$ cat src/rtl/tof_stream_sequencer.sv
`default_nettype none
// ============================================================================
// Module   : tof_stream_sequencer
// Brief    : Captures ToF timestamp frames and streams them word-by-word to a
//            histogram builder over a run of ACQ_NUM acquisitions.
//            Optional inter-acquisition gap: define SEQ_ACQ_GAP_EN.
// Revision : 1.0 - initial release
// ============================================================================

// Defaults for the sizes normally provided by parametersSiFH.vh.
`ifndef Np
`define Np 10
`endif
`ifndef PIXEL_NUM
`define PIXEL_NUM 3
`endif
`ifndef ACQ_NUM
`define ACQ_NUM 2
`endif

module tof_stream_sequencer (
    input  logic                               clk,
    input  logic                               res,
    input  logic                               start,
    input  logic                               hitValid,
    input  logic [`PIXEL_NUM*2*`Np-1:0]        hitData,
    output logic                               ready,
    output logic                               wrEn,
    output logic [`Np-1:0]                     data,
    output logic [$clog2(`ACQ_NUM):0]          acqCnt,
    output logic                               busy,
    output logic                               done
);

    localparam int c_WORDS = 2 * `PIXEL_NUM;
    localparam int c_IDX_W = $clog2(c_WORDS);
    localparam int c_CNT_W = $clog2(`ACQ_NUM) + 1;
    localparam logic [c_IDX_W-1:0] c_LAST_IDX = c_IDX_W'(c_WORDS - 1);
    localparam logic [c_CNT_W-1:0] c_LAST_ACQ = c_CNT_W'(`ACQ_NUM - 1);

    typedef enum logic [2:0] {
        S_IDLE   = 3'd0,
        S_WAIT   = 3'd1,
        S_STREAM = 3'd2,
        S_DONE   = 3'd3
`ifdef SEQ_ACQ_GAP_EN
        ,
        S_GAP    = 3'd4
`endif
    } state_t;

    state_t               r_state;
    logic [`Np-1:0]       r_frame [c_WORDS];
    logic [c_IDX_W-1:0]   r_wordIdx;
`ifdef SEQ_ACQ_GAP_EN
    localparam int c_GAP_CYCLES = 4;
    logic [1:0]           r_gapCnt;
`endif

    always_ff @(posedge clk) begin
        if (!res) begin
            r_state   <= S_IDLE;
            r_wordIdx <= '0;
            ready     <= 1'b0;
            wrEn      <= 1'b0;
            data      <= '0;
            acqCnt    <= '0;
            busy      <= 1'b0;
            done      <= 1'b0;
            for (int i = 0; i < c_WORDS; i++) begin
                r_frame[i] <= '0;
            end
`ifdef SEQ_ACQ_GAP_EN
            r_gapCnt  <= '0;
`endif
        end else begin
            case (r_state)
                S_IDLE: begin
                    ready     <= 1'b0;
                    wrEn      <= 1'b0;
                    data      <= '0;
                    done      <= 1'b0;
                    busy      <= 1'b0;
                    acqCnt    <= '0;
                    r_wordIdx <= '0;
                    if (start) begin
                        busy    <= 1'b1;
                        ready   <= 1'b1;
                        r_state <= S_WAIT;
                    end
                end

                // Capture only once ready is visible, so a frame is never
                // taken in the cycle ready is still low after a stream.
                S_WAIT: begin
                    wrEn  <= 1'b0;
                    data  <= '0;
                    ready <= 1'b1;
                    if (hitValid && ready) begin
                        for (int i = 0; i < c_WORDS; i++) begin
                            r_frame[i] <= hitData[i*`Np +: `Np];
                        end
                        ready     <= 1'b0;
                        r_wordIdx <= '0;
                        r_state   <= S_STREAM;
                    end
                end

                S_STREAM: begin
                    wrEn <= 1'b1;
                    data <= r_frame[r_wordIdx];
                    if (r_wordIdx == c_LAST_IDX) begin
                        r_wordIdx <= '0;
                        if (acqCnt == c_LAST_ACQ) begin
                            r_state <= S_DONE;
                        end else begin
                            acqCnt  <= acqCnt + c_CNT_W'(1);
`ifdef SEQ_ACQ_GAP_EN
                            r_gapCnt <= '0;
                            r_state  <= S_GAP;
`else
                            r_state  <= S_WAIT;
`endif
                        end
                    end else begin
                        r_wordIdx <= r_wordIdx + c_IDX_W'(1);
                    end
                end

`ifdef SEQ_ACQ_GAP_EN
                S_GAP: begin
                    wrEn  <= 1'b0;
                    data  <= '0;
                    ready <= 1'b0;
                    if (r_gapCnt == 2'(c_GAP_CYCLES - 1)) begin
                        r_state <= S_WAIT;
                    end else begin
                        r_gapCnt <= r_gapCnt + 2'd1;
                    end
                end
`endif

                S_DONE: begin
                    wrEn    <= 1'b0;
                    data    <= '0;
                    ready   <= 1'b0;
                    done    <= 1'b1;
                    r_state <= S_IDLE;
                end

                default: r_state <= S_IDLE;
            endcase
        end
    end

endmodule

`default_nettype wire

$ cat config.mk
export PLATFORM = asap7
export DESIGN_NAME = tof_stream_sequencer
export DESIGN_NICKNAME = d
export VERILOG_FILES = /design/src/rtl/tof_stream_sequencer.sv
export SDC_FILE = /design/constraint.sdc
export NUM_CORES = 1
export LEC_CHECK = 0
export BUFFER_PORTS_ARGS = -buffer_cell BUFx2_ASAP7_75t_R
export CAP_MARGIN = 20
export CORE_ASPECT_RATIO = 0.5
export CORE_UTILIZATION = 50
export CORNER = BC
export DETAILED_ROUTE_END_ITERATION = 6
export PLACE_DENSITY = 0.77
export SLEW_MARGIN = 20
export SYNTH_ARGS = -nofsm -noshare
export SYNTH_HDL_FRONTEND = slang
export SYNTH_SLANG_ARGS = --single-unit
export TNS_END_PERCENT = 10
$ cat constraint.sdc
# times in ps, capacitances in fF
create_clock -name clk -period 230 [get_ports clk]
set_clock_uncertainty 10 [all_clocks]
set_input_delay 23 -clock clk [delete_from_list [all_inputs] [get_ports clk]]
set_output_delay 23 -clock clk [all_outputs]
set_load 1 [all_outputs]
# --- Word level (Yosys, flattened, before mapping) ---
# Memories as Yosys holds them, arrays and structs flattened. A register that Yosys moved wholly into a read port is not among the register bits.
# Index checks and enable logic that the tools add are counted.
totals:
  mem_count: 1
  ramBits: 60
  register_bits: 22
  out_inout_bits: 16
  elab_cells: 67
  in_bits: 64
op_classes:
  n_addsub: 2
  bitwise: 6
  muxes: 30
  reduce_logical: 11
  eq_ne: 9
memory_table:
  columns: ["memory", "depth", "word_bits", "read_ports", "rd_ports_with_merged_regs", "wr", "line_no", "source"]
  rows:
  - ["r_frame", 6, 10, 1, 1, 6, "53", "logic [`Np-1:0] r_frame [c_WORDS];"]
ops:
  columns: ["op", "n"]
  rows:
  - ["two-way mux 10 bit", 6]
  - ["two-way mux 3 bit", 7]
  - ["case mux 10 bit (2 select lines)", 1]
  - ["case mux 3 bit (3 select lines)", 2]
  - ["!= test 2 bit (second input constant)", 4]
  - ["two-way mux 1 bit", 7]
  - ["== test 3 x 2 -> 1 bit (second input constant)", 2]
  - ["two-way mux 2 bit", 3]
  - ["OR 1 bit", 6]
  - ["AND reduction 3 bit", 2]
  - ["nonzero test 2 bit", 3]
  - ["nonzero test 3 bit", 2]
  - ["case mux 1 bit (2 select lines)", 2]
  - ["case mux 2 bit (2 select lines)", 1]
  - ["adder 3 x 1 -> 3 bit (second input constant)", 1]
  - ["== test 3 x 1 -> 1 bit (second input constant)", 1]
  - ["== test 3 bit (second input constant)", 1]
  - ["zero test 3 bit", 1]
  - ["case mux 1 bit (3 select lines)", 1]
  - ["OR reduction 3 bit", 1]
  - ["adder 2 x 1 -> 2 bit (second input constant)", 1]
  - ["== test 2 x 1 -> 1 bit (second input constant)", 1]
  - ["AND reduction 2 bit", 1]
  - ["logical AND 1 bit", 1]

# --- Depth between registers and ports, before layout ---
# Gate-level depths: netlist (run 1).
logic_depth:
  depth_word: 6
  depth_mapped: 6
  mapped_depth_nobuf: 4

# --- Worst setup path before layout (run 1) ---
# OpenSTA, ideal clock, no wires.
synth_timing:
  kind: "flip-flop to flip-flop"
  from: "register r_state[0]"
  to: "memory r_frame[1][0] in the netlist's numbering"
  synth_period_minus_slack_ps: 173.9
  setup_slack_ps: 56.1
  arrival_time_ps: 148.9
  t_required_ps: 204.9
  setup_time_ps: 15.1
  n_path_buf: 2
  stages_incl_launch_ff: 7
  cell_sequence: "DFFHQNx1 > BUFx12f > INVx8 > AND4x2 > AND2x4 > BUFx6f > AO22x2"
synth_lines:
  columns: ["element", "line_no", "source"]
  rows:
  - ["from (decl)", "52", "state_t r_state;"]
  - ["from (signal assigned)", "62", "r_state <= S_IDLE;"]
  - ["from (signal assigned)", "89", "r_state <= S_WAIT;"]
  - ["from (signal assigned)", "105", "r_state <= S_STREAM;"]
  - ["to (decl)", "53", null]

==> results of run 1 <==
## cells in the final DEF (no fill, tap or decap), drive strengths merged, types with 3 or more instances in the layout
master	n
NAND2	14
NOR2	20
AO32	11
OA211	15
AND2	8
INV	85
OR3	3
DFFHQN	84
AO21	22
AO22	60
OA21	16
AND3	5
BUF	284
## final cells by class
class / instances / area, sq um / share of cell area
Clock buffer: 15 / 2.13 / 0.0292
Clock inverter: 1 / 0.0729 / 0.000999
Inverter: 84 / 3.82 / 0.0523
Multi-Input combinational cell: 184 / 21.1 / 0.289
Sequential cell: 84 / 24.5 / 0.336
Tap cell: 52 / 1.52 / 0.0208
Timing Repair Buffer: 269 / 19.9 / 0.272
## path summary, 6_finish.rpt
path / startpoint / end / cells after the start
setup reg to reg: r_state[0] / r_frame[5][5] / 6
hold reg to reg: r_wordIdx[1] / r_wordIdx[1] / 1
setup / recovery: r_state[0] / r_frame[5][5] / 6
hold / removal: res / r_state[1] / 3
## critical path, stage by stage (launching register included)
cell	delay [ps]
DFFHQNx1	54
INVx8	11
AND4x2	32
NOR2x2	9
BUFx6f	21
AO22x2	33
BUFx2	14
## registers in the layout, summed over array words and instances, names as in the netlist, named ones only
| name | flops |
|---|---|
| wrEn | 1 |
| acqCnt | 2 |
| data | 10 |
| r_state | 2 |
| done | 1 |
| busy | 1 |
| ready | 1 |
| r_frame | 60 |
| r_wordIdx | 3 |
## logic make-up (layout without fill, tap and decap cells)
logic type,Yosys count,in the layout
DFF,84,84
buffers and inverters,107,369
and+or+nand+nor,54,54
adders and majority gates,1,1
AOI/OAI and AO/OA,129,129
## through the flow
step,std cells,util,setup slack [ps]
4_1_cts,607,0.665,26.8
3_3_place_gp,489,0.569,36.3
2_1_floorplan,375,-,56.1
6_report,689,0.724,11.2
5_1_grt,689,0.724,17.7
3_5_place_dp,489,0.569,35.1
## power groups by stage
| stage | combinational (mW) | sequential, mW | clock [mW] |
|---|---|---|---|
| finish | 0.141 | 0.573 | 0.427 |
| global route | 0.146 | 0.572 | 0.444 |
| CTS | 0.114 | 0.573 | 0.429 |
| detailed placement | 0.0841 | 0.594 | 0 |
| global placement | 0.0842 | 0.594 | 0 |
| floorplan | 0.0625 | 0.592 | 0 |
## per-layer routing
metal | share of wire | vias up | global-route usage
M3 | 0.50 | 267 | 0.164
M7 | 0 | - | 0
M5 | 0.053 | 0 | 0.0325
M6 | 0 | 0 | 0
M2 | 0.35 | 2300 | 0.180
M4 | 0.095 | 75 | 0.0436
M1 | - | 1777 | -
## what timing repair did
action | in CTS | in global routing
hold buffers | 102 | 82
setup buffers | 0 | 0
setup endpoints to repair | 0 | 0
endpoints found under the hold margin | 66 | 32
==> metrics.csv, run 1 <==
stage,metric,value,unit
run_status,run status,"complete, no violations",
floorplanning,Die W,16.4,um
floorplanning,die area,152,sq um
power_and_ir_drop,clock group share of total power,0.374,
synthesis,sequential fraction of the synthesis area,0.470,
floorplanning,Starting Density,0.517,
route,DRT M2 WL,411,um
clocking,H-tree Lvls,3,
placement,Area after DPL,57.4,sq um
sta,Final Max Slew Viols,0,
route,Iteration-0 DRC Markers,82,
critical_path,endpoint class of the critical path,flop,
sta,final number of setup-violating endpoints,0,
sta,TNS Setup,0,ps
placement,post-DP HPWL,660,um
synthesis,post-synth top area share,0.470,
synthesis,"top cells by area, synth","DFFHQNx1 (47%), AO22x2 (17%), INVx1 (6.7%), AO21x1 (3.7%), BUFx6f (3.4%)",
power_and_ir_drop,combinational group share of total power,0.124,
sta,Worst Tran Pin Value,109,ps
power_and_ir_drop,Int Pwr,0.890,mW
route,DR WL M4,112,um
grt,grt ovf,0,
route,WL/cell,1.70,um
power_and_ir_drop,leakage,47.6,nW
floorplanning,# IOs,80,
clocking,PostCTS Resize Cnt,0,
floorplanning,core area,101,sq um
synthesis,"FFs w/ async S/R, synth",0,
clocking,CTS tree,done,
clocking,CTS Buf Count,9,
critical_path,CP Class,reg -> reg,
synthesis,adder-cell share of the synthesized area,0.00252,
layout,Nets,696,
hold_path,HP Class,in -> reg,
power_and_ir_drop,PD cells,15600,mW/mm^2
route,WL M3,587,um
synthesis,leading area contributor after synthesis,DFFHQNx1,
synthesis,simple-gate share of the synthesized area,0.0954,
grt,largest net degree at the start of global routing,61,
synthesis,ys flop type,DFFHQNx1,
grt,gr usage total,0.0857,
clocking,worst skew pair latency,48,ps
layout,antenna cell count,0,
synthesis,syn avg cell area,0.139,sq um
clocking,clock sinks,84,
critical_path,CP Data Required Time,266,ps
clocking,root buf cell,BUFx4,
route,Vias/cell,6.41,
power_and_ir_drop,total power,1.14,mW
layout,Finished Cell Area,73.0,sq um
power_and_ir_drop,sw frac,0.220,
placement,IO Port Bufs,79,
critical_path,CP max FO,60,
layout,Layout area overhead,40.0,%
synthesis,Post-Syn Instances,375,
grt,global-route wire length before repair,1650,um
critical_path,flop2flop setup slack,11,ps
power_and_ir_drop,net load switching power,0.251,mW
clocking,"Reg clk slew, reported paths",18,ps
sta,Fin. Hold Viols,0,
route,Via Count,4419,
layout,fill cell count,452,
route,post-route ant nets,0,
synthesis,Seq cells post-synth,84,
grt,number of global-route vias before repair,3824,
sta,Tmin final,219,ps
placement,GPL Wtd Cong,0.546,
flow_run,Max-cap violations,0,
synthesis,Synth cell types,27,
critical_path,Startpoint Class,flop,
synthesis,largest family of logic cells by synthesized area,compound AO/OA/AOI/OAI gates,
sta,fmax,4570,MHz
power_and_ir_drop,Peak VDD IR,0.00554,V
synthesis,compound-cell area share of the yosys netlist,0.306,
route,Detailed Route WL,1170,um
power_and_ir_drop,Flop pwr share,0.502,
floorplanning,num rows,26,
layout,share of cells above drive strength 1,0.615,
synthesis,cell area after synthesis,52.1,sq um
route,post-route DRC violation count,0,
sta,Hold Worst Slack,0.577,ps
synthesis,most frequent cell after synthesis,DFFHQNx1,
sta,RSZ-0062 raised after global routing,no,
synthesis,xor and xnor fraction of the mapped netlist area,0,
sta,Tcrit/Tclk final,0.951,
sta,Rel. slew slack,0.660,
clocking,Max clock buf depth,2,
route,drt pass-1 iters,4,
synthesis,most frequent cells after synthesis,"DFFHQNx1 (84), INVx1 (80), AO22x2 (60), AO21x1 (22), NOR2x1 (19)",
critical_path,Critical Path AT,255,ps
synthesis,syn nets,439,
synthesis,Ys Warns,3,
floorplanning,Die Ht,9.22,um
Power figures use the tool's default switching activity.
==> run 2: changes to the inputs <==
CORE_MARGIN = 1.2   (was not set)
==> metrics.csv, run 2 (synthesis gave the netlist of run 1 again) <==
stage,metric,value,unit,change
grt,M3 GRT Util,0.162,,-0.00212
clocking,Max clock buf depth,2,,unchanged
clocking,PostCTS Resize Cnt,0,,unchanged
placement,pre-CTS setup slack,36.6,ps,+1.58 ps
route,post-route DRC violation count,0,,unchanged
clocking,"Reg clk slew, reported paths",19,ps,about the same
clocking,worst skew pair latency,48,ps,about the same
power_and_ir_drop,leakage,48.1,nW,+1.0%
power_and_ir_drop,PD cells,15400,mW/mm^2,-1.3%
route,drt pass-1 iters,4,,unchanged
critical_path,CP Data Required Time,261,ps,-5 ps
run_status,run status,"complete, no violations",,
sta,final setup margin,11.0,ps,-0.193 ps
route,Via Count,4498,,+1.8%
power_and_ir_drop,net load switching power,0.268,mW,+6.8%
power_and_ir_drop,Flop pwr share,0.505,,+0.003
layout,Finished Cell Area,73.3,sq um,+0.42%
sta,Tmin final,219,ps,+0.193 ps
route,WL/cell,1.86,um,+9.2%
sta,final number of setup-violating endpoints,0,,unchanged
critical_path,FF-to-FF path depth,5,,-1
critical_path,CP Class,reg -> reg,,
sta,Worst Tran Pin Value,118,ps,+9.59 ps
clocking,H-tree Lvls,3,,unchanged
clocking,root buf cell,BUFx4,,
grt,global-route wire length before repair,1740,um,+5.3%
sta,fmax,4570,MHz,about the same
layout,fin util,0.727,,+0.00304
grt,grt ovf,0,,unchanged
floorplanning,Die Ht,9.62,um,+4.3%
layout,"most common cell after layout, fill and taps aside",BUFx2,,
grt,M4 usage,0.0344,,-0.00924
route,Detailed Route WL,1290,um,+9.9%
placement,IO Port Bufs,79,,unchanged
power_and_ir_drop,Int Pwr,0.863,mW,-3.1%
power_and_ir_drop,clock group share of total power,0.367,,-0.007
floorplanning,core area,101,sq um,unchanged
grt,M2 Use GR,0.184,,+0.00335
placement,post-DP HPWL,707,um,+7.0%
layout,Biggest register,r_frame,,
route,Vias/cell,6.49,,+1.2%
placement,GPL Wtd Cong,0.552,,+0.95%
layout,Nets,700,,+0.57%
hold_path,Hold Path Depth,4,,+1
sta,RSZ-0062 raised after global routing,no,,
placement,Area after DPL,57.8,sq um,+0.71%
sta,Tcrit/Tclk final,0.952,,about the same
grt,largest net degree at the start of global routing,61,,unchanged
sta,Fin. Hold Viols,0,,unchanged
sta,TNS Setup,0,ps,unchanged
layout,Top Registers,"r_frame (60), data (10), r_wordIdx (3)",,
floorplanning,Starting Density,0.517,,unchanged
layout,Layout area overhead,40.6,%,
flow_run,Max-cap violations,0,,unchanged
critical_path,Startpoint Class,flop,,
clocking,CTS tree,done,,
power_and_ir_drop,sw frac,0.237,,+0.0170
critical_path,CP max FO,60,,unchanged
layout,antenna cell count,0,,unchanged
grt,number of global-route vias before repair,3936,,+2.9%
hold_path,HP Class,in -> reg,,
sta,Final Max Slew Viols,0,,unchanged
route,Iteration-0 DRC Markers,174,,+110%
grt,GR peak layer,M2,,
floorplanning,# IOs,80,,unchanged
floorplanning,num rows,26,,unchanged
power_and_ir_drop,Peak VDD IR,0.00540,V,-2.5%
layout,max FFs per register,60,,unchanged
sta,Rel. slew slack,0.630,,-0.0300
power_and_ir_drop,combinational group share of total power,0.128,,+0.004
floorplanning,die area,162,sq um,+6.9%
layout,most frequent cells in the layout,"BUFx2 (263), DFFHQNx1 (84), INVx1 (80), AO22x2 (60), AO21x1 (22)",,
layout,share of cells above drive strength 1,0.618,,+0.00240
clocking,clock sinks,84,,unchanged
floorplanning,Die W,16.8,um,+2.4%
grt,gr usage total,0.0843,,-0.00146
route,post-route ant nets,0,,unchanged
critical_path,Critical Path AT,250,ps,-5 ps
clocking,CTS Buf Count,9,,unchanged
critical_path,endpoint class of the critical path,flop,,
-- run 2: cell count changes in the layout (fill, tap and decap cells not counted) --
cell | previous run | this run
BUFx3 | 3 | 6
BUFx12 | 2 | 1
BUFx2 | 264 | 263
BUFx6f | 3 | 4
INVx5 | 0 | 2
-- run 2: cell type report --
type	instances	area [sq um]
clock buffer	13	1.82
clock inverter	3	0.277
fill	415	27.5
inverter	84	3.82
multi-input combinational	184	21.1
sequential	84	24.5
tap	52	1.52
timing repair buffer	273	20.3
-- run 2: routing by layer --
layer,vias up,wire length (um)
M7,-,0
M6,0,0
M3,332,646
M4,78,139
M1,1785,-
M2,2301,439
M5,2,63
-- run 2: stage by stage --
| step | power, mW | hold slack (ps) | cells |
|---|---|---|---|
| floorplan | 0.655 | 15.5 | 375 |
| global placement | 0.679 | 27.1 | 493 |
| detailed placement | 0.679 | 27.2 | 493 |
| CTS | 1.10 | -25.2 | 614 |
| global route | 1.15 | 2.38 | 693 |
| finish | 1.13 | 4.50 | 693 |
-- run 2: timing repair --
action / 4_1_cts / 5_1_grt
hold endpoints to repair: 66 / 31
hold buffers: 105 / 79
setup buffers: 0 / 0
-- run 2: final timing paths --
check	slack [ps]	startpoint	end
worst min-delay path	4	start	r_state[0]
worst min register to register	38	r_wordIdx[1]	r_wordIdx[1]
worst max register to register	11	r_state[0]	r_frame[1][9]
worst max-delay path	11	r_state[0]	r_frame[1][9]
-- run 2: power groups by stage --
stage / Combinational, mW / Sequential (mW) / Clock (mW)
6_report: 0.144 / 0.571 / 0.415
2_1_floorplan: 0.0625 / 0.592 / 0
5_1_grt: 0.149 / 0.572 / 0.431
3_5_place_dp: 0.0858 / 0.593 / 0
3_3_place_gp: 0.0856 / 0.593 / 0
4_1_cts: 0.117 / 0.572 / 0.414
-- run 2: worst max-delay path, stage by stage (launching register included) --
cell and delay [ps]:
DFFHQNx1 54, INVx8 11, AND4x2 32, AND2x4 35
AO22x2 26, BUFx2 13
==> run 3: changes to the inputs <==
CORE_UTILIZATION = 40   (was 50)
GPL_ROUTABILITY_DRIVEN = 0   (was not set)
PLACE_DENSITY = 0.65   (was 0.77)
==> metrics.csv, run 3 (synthesis gave the netlist of run 1 again) <==
stage,metric,value,unit,change
layout,Biggest register,r_frame,,
route,WL/cell,1.65,um,-12%
clocking,"Reg clk slew, reported paths",19,ps,about the same
sta,TNS Setup,0,ps,unchanged
clocking,clock sinks,84,,unchanged
layout,share of cells above drive strength 1,0.616,,-0.00180
sta,Final Max Slew Viols,0,,unchanged
sta,Worst Tran Pin Value,118,ps,-0.710 ps
route,WL M3,521,um,-19%
grt,number of global-route vias before repair,3781,,-3.9%
sta,Rel. slew slack,0.633,,+0.00222
layout,Reg area,24.5,sq um,unchanged
clocking,Max clock buf depth,2,,unchanged
sta,final setup margin,9.05,ps,-1.95 ps
layout,Nets,697,,-0.43%
critical_path,Critical Path AT,252,ps,about the same
grt,largest net degree at the start of global routing,61,,unchanged
sta,RSZ-0062 raised after global routing,no,,
critical_path,endpoint class of the critical path,flop,,
critical_path,CP max FO,60,,unchanged
placement,Area after DPL,57.5,sq um,-0.40%
sta,final number of setup-violating endpoints,0,,unchanged
floorplanning,core area,126,sq um,+25%
layout,most frequent cells in the layout,"BUFx2 (265), DFFHQNx1 (84), INVx1 (80), AO22x2 (60), AO21x1 (22)",,
critical_path,Startpoint Class,flop,,
grt,global-route wire length before repair,1730,um,-0.35%
layout,antenna cell count,0,,unchanged
route,Detailed Route WL,1150,um,-11%
critical_path,crit path launch,r_state[0],,
hold_path,HP Class,in -> reg,,
flow_run,Max-cap violations,0,,unchanged
route,post-route DRC violation count,0,,unchanged
floorplanning,# IOs,80,,unchanged
floorplanning,Die W,18.5,um,+10%
critical_path,CP max stage cell,DFFHQNx1,,
critical_path,CP Data Required Time,261,ps,about the same
grt,gr usage total,0.0701,,-0.0142
power_and_ir_drop,total power,1.14,mW,+0.81%
layout,Layout area overhead,40.4,%,
route,post-route ant nets,0,,unchanged
clocking,H-tree Lvls,3,,unchanged
power_and_ir_drop,leakage,47.6,nW,-0.91%
route,Via Count,4205,,-6.5%
clocking,root buf cell,BUFx4,,
critical_path,CP Class,reg -> reg,,
layout,fill cell count,690,,+66%
sta,Fin. Hold Viols,0,,unchanged
placement,post-DP HPWL,721,um,+2.0%
placement,pre-CTS setup slack,34.9,ps,-1.76 ps
power_and_ir_drop,PD cells,15600,mW/mm^2,+0.93%
placement,IO Port Bufs,79,,unchanged
sta,Tcrit/Tclk final,0.961,,+0.00847
clocking,"Setup Fix Bufs, Post-CTS",0,,unchanged
layout,max FFs per register,60,,unchanged
floorplanning,die area,194,sq um,+20%
sta,fmax,4530,MHz,-0.88%
layout,Top Registers,"r_frame (60), data (10), r_wordIdx (3)",,
clocking,CTS tree,done,,
floorplanning,Die Ht,10.5,um,+8.9%
route,Vias/cell,6.04,,-6.9%
grt,grt ovf,0,,unchanged
clocking,worst skew pair latency,49,ps,about the same
clocking,CTS Buf Count,9,,unchanged
sta,Tmin final,221,ps,+1.95 ps
clocking,PostCTS Resize Cnt,0,,unchanged
layout,Finished Cell Area,73.2,sq um,-0.12%
power_and_ir_drop,Peak VDD IR,0.00435,V,-19%
route,DR WL M4,79,um,-43%
route,drt pass-1 iters,4,,unchanged
floorplanning,num rows,29,,+12%
critical_path,worst-path cell chain,"INVx8, AND4x2, AND2x4, AO22x2, BUFx2",,
route,DRT M2 WL,477,um,+8.7%
route,Iteration-0 DRC Markers,63,,-64%
layout,Multi-input gate area,21.1,sq um,unchanged
critical_path,RR Startpoint,r_state[0],,
layout,"most common cell after layout, fill and taps aside",BUFx2,,
critical_path,max incr delay on CP,55,ps,about the same
hold_path,Hold Path Origin,start,,
floorplanning,Starting Density,0.414,,-0.103
run_status,run status,"complete, no violations",,
## run 3: final timing paths
path,slack [ps],cells past startpoint,endpoint
setup / recovery,9,5,r_frame[4][8]
hold / removal,4,4,r_state[0]
setup reg to reg,9,5,r_frame[4][8]
hold reg to reg,38,1,r_wordIdx[1]
## run 3: critical path: cells and delay by family (launching register included)
| kind | cells | cell delay (ps) |
|---|---|---|
| AO/OA/AOI/OAI | 1 | 26 |
| buffers and inverters | 2 | 24 |
| flip-flops | 1 | 55 |
| AND/OR/NAND/NOR | 2 | 69 |
## run 3: repair_timing
action                     CTS  global route
hold buffers               105            80
setup endpoints to repair    0             0
hold endpoints to repair    66            31
## run 3: power by group
part / total [mW] / internal (mW) / switching (mW)
registers: 0.572 / 0.564 / 0.00721
clock network: 0.428 / 0.224 / 0.203
logic: 0.140 / 0.0871 / 0.0533
## run 3: layout make-up
cell class	instances	share of cell area
Clock inverter	3	0.00378
Timing Repair Buffer	270	0.272
Sequential cell	84	0.335
Clock buffer	13	0.0259
Tap cell	58	0.0231
Multi-Input combinational cell	184	0.288
Inverter	84	0.0522
## run 3: routing by layer
layer | global-route usage | vias to the layer above | part of all wire
M7 | 0 | - | 0
M6 | 0 | 0 | 0
M5 | 0.0271 | 0 | 0.059
M4 | 0.0282 | 58 | 0.069
M3 | 0.130 | 179 | 0.46
M2 | 0.158 | 2189 | 0.42
M1 | - | 1779 | -
## run 3: stage by stage
stage                     std cells  utilization  hold WS [ps]
after floorplan                 375            -          15.5
after global placement          495        0.457          27.1
after detailed placement        495        0.457          27.2
after CTS                       616        0.535         -25.3
after global routing            696        0.581          2.07
final                           696        0.581          4.28
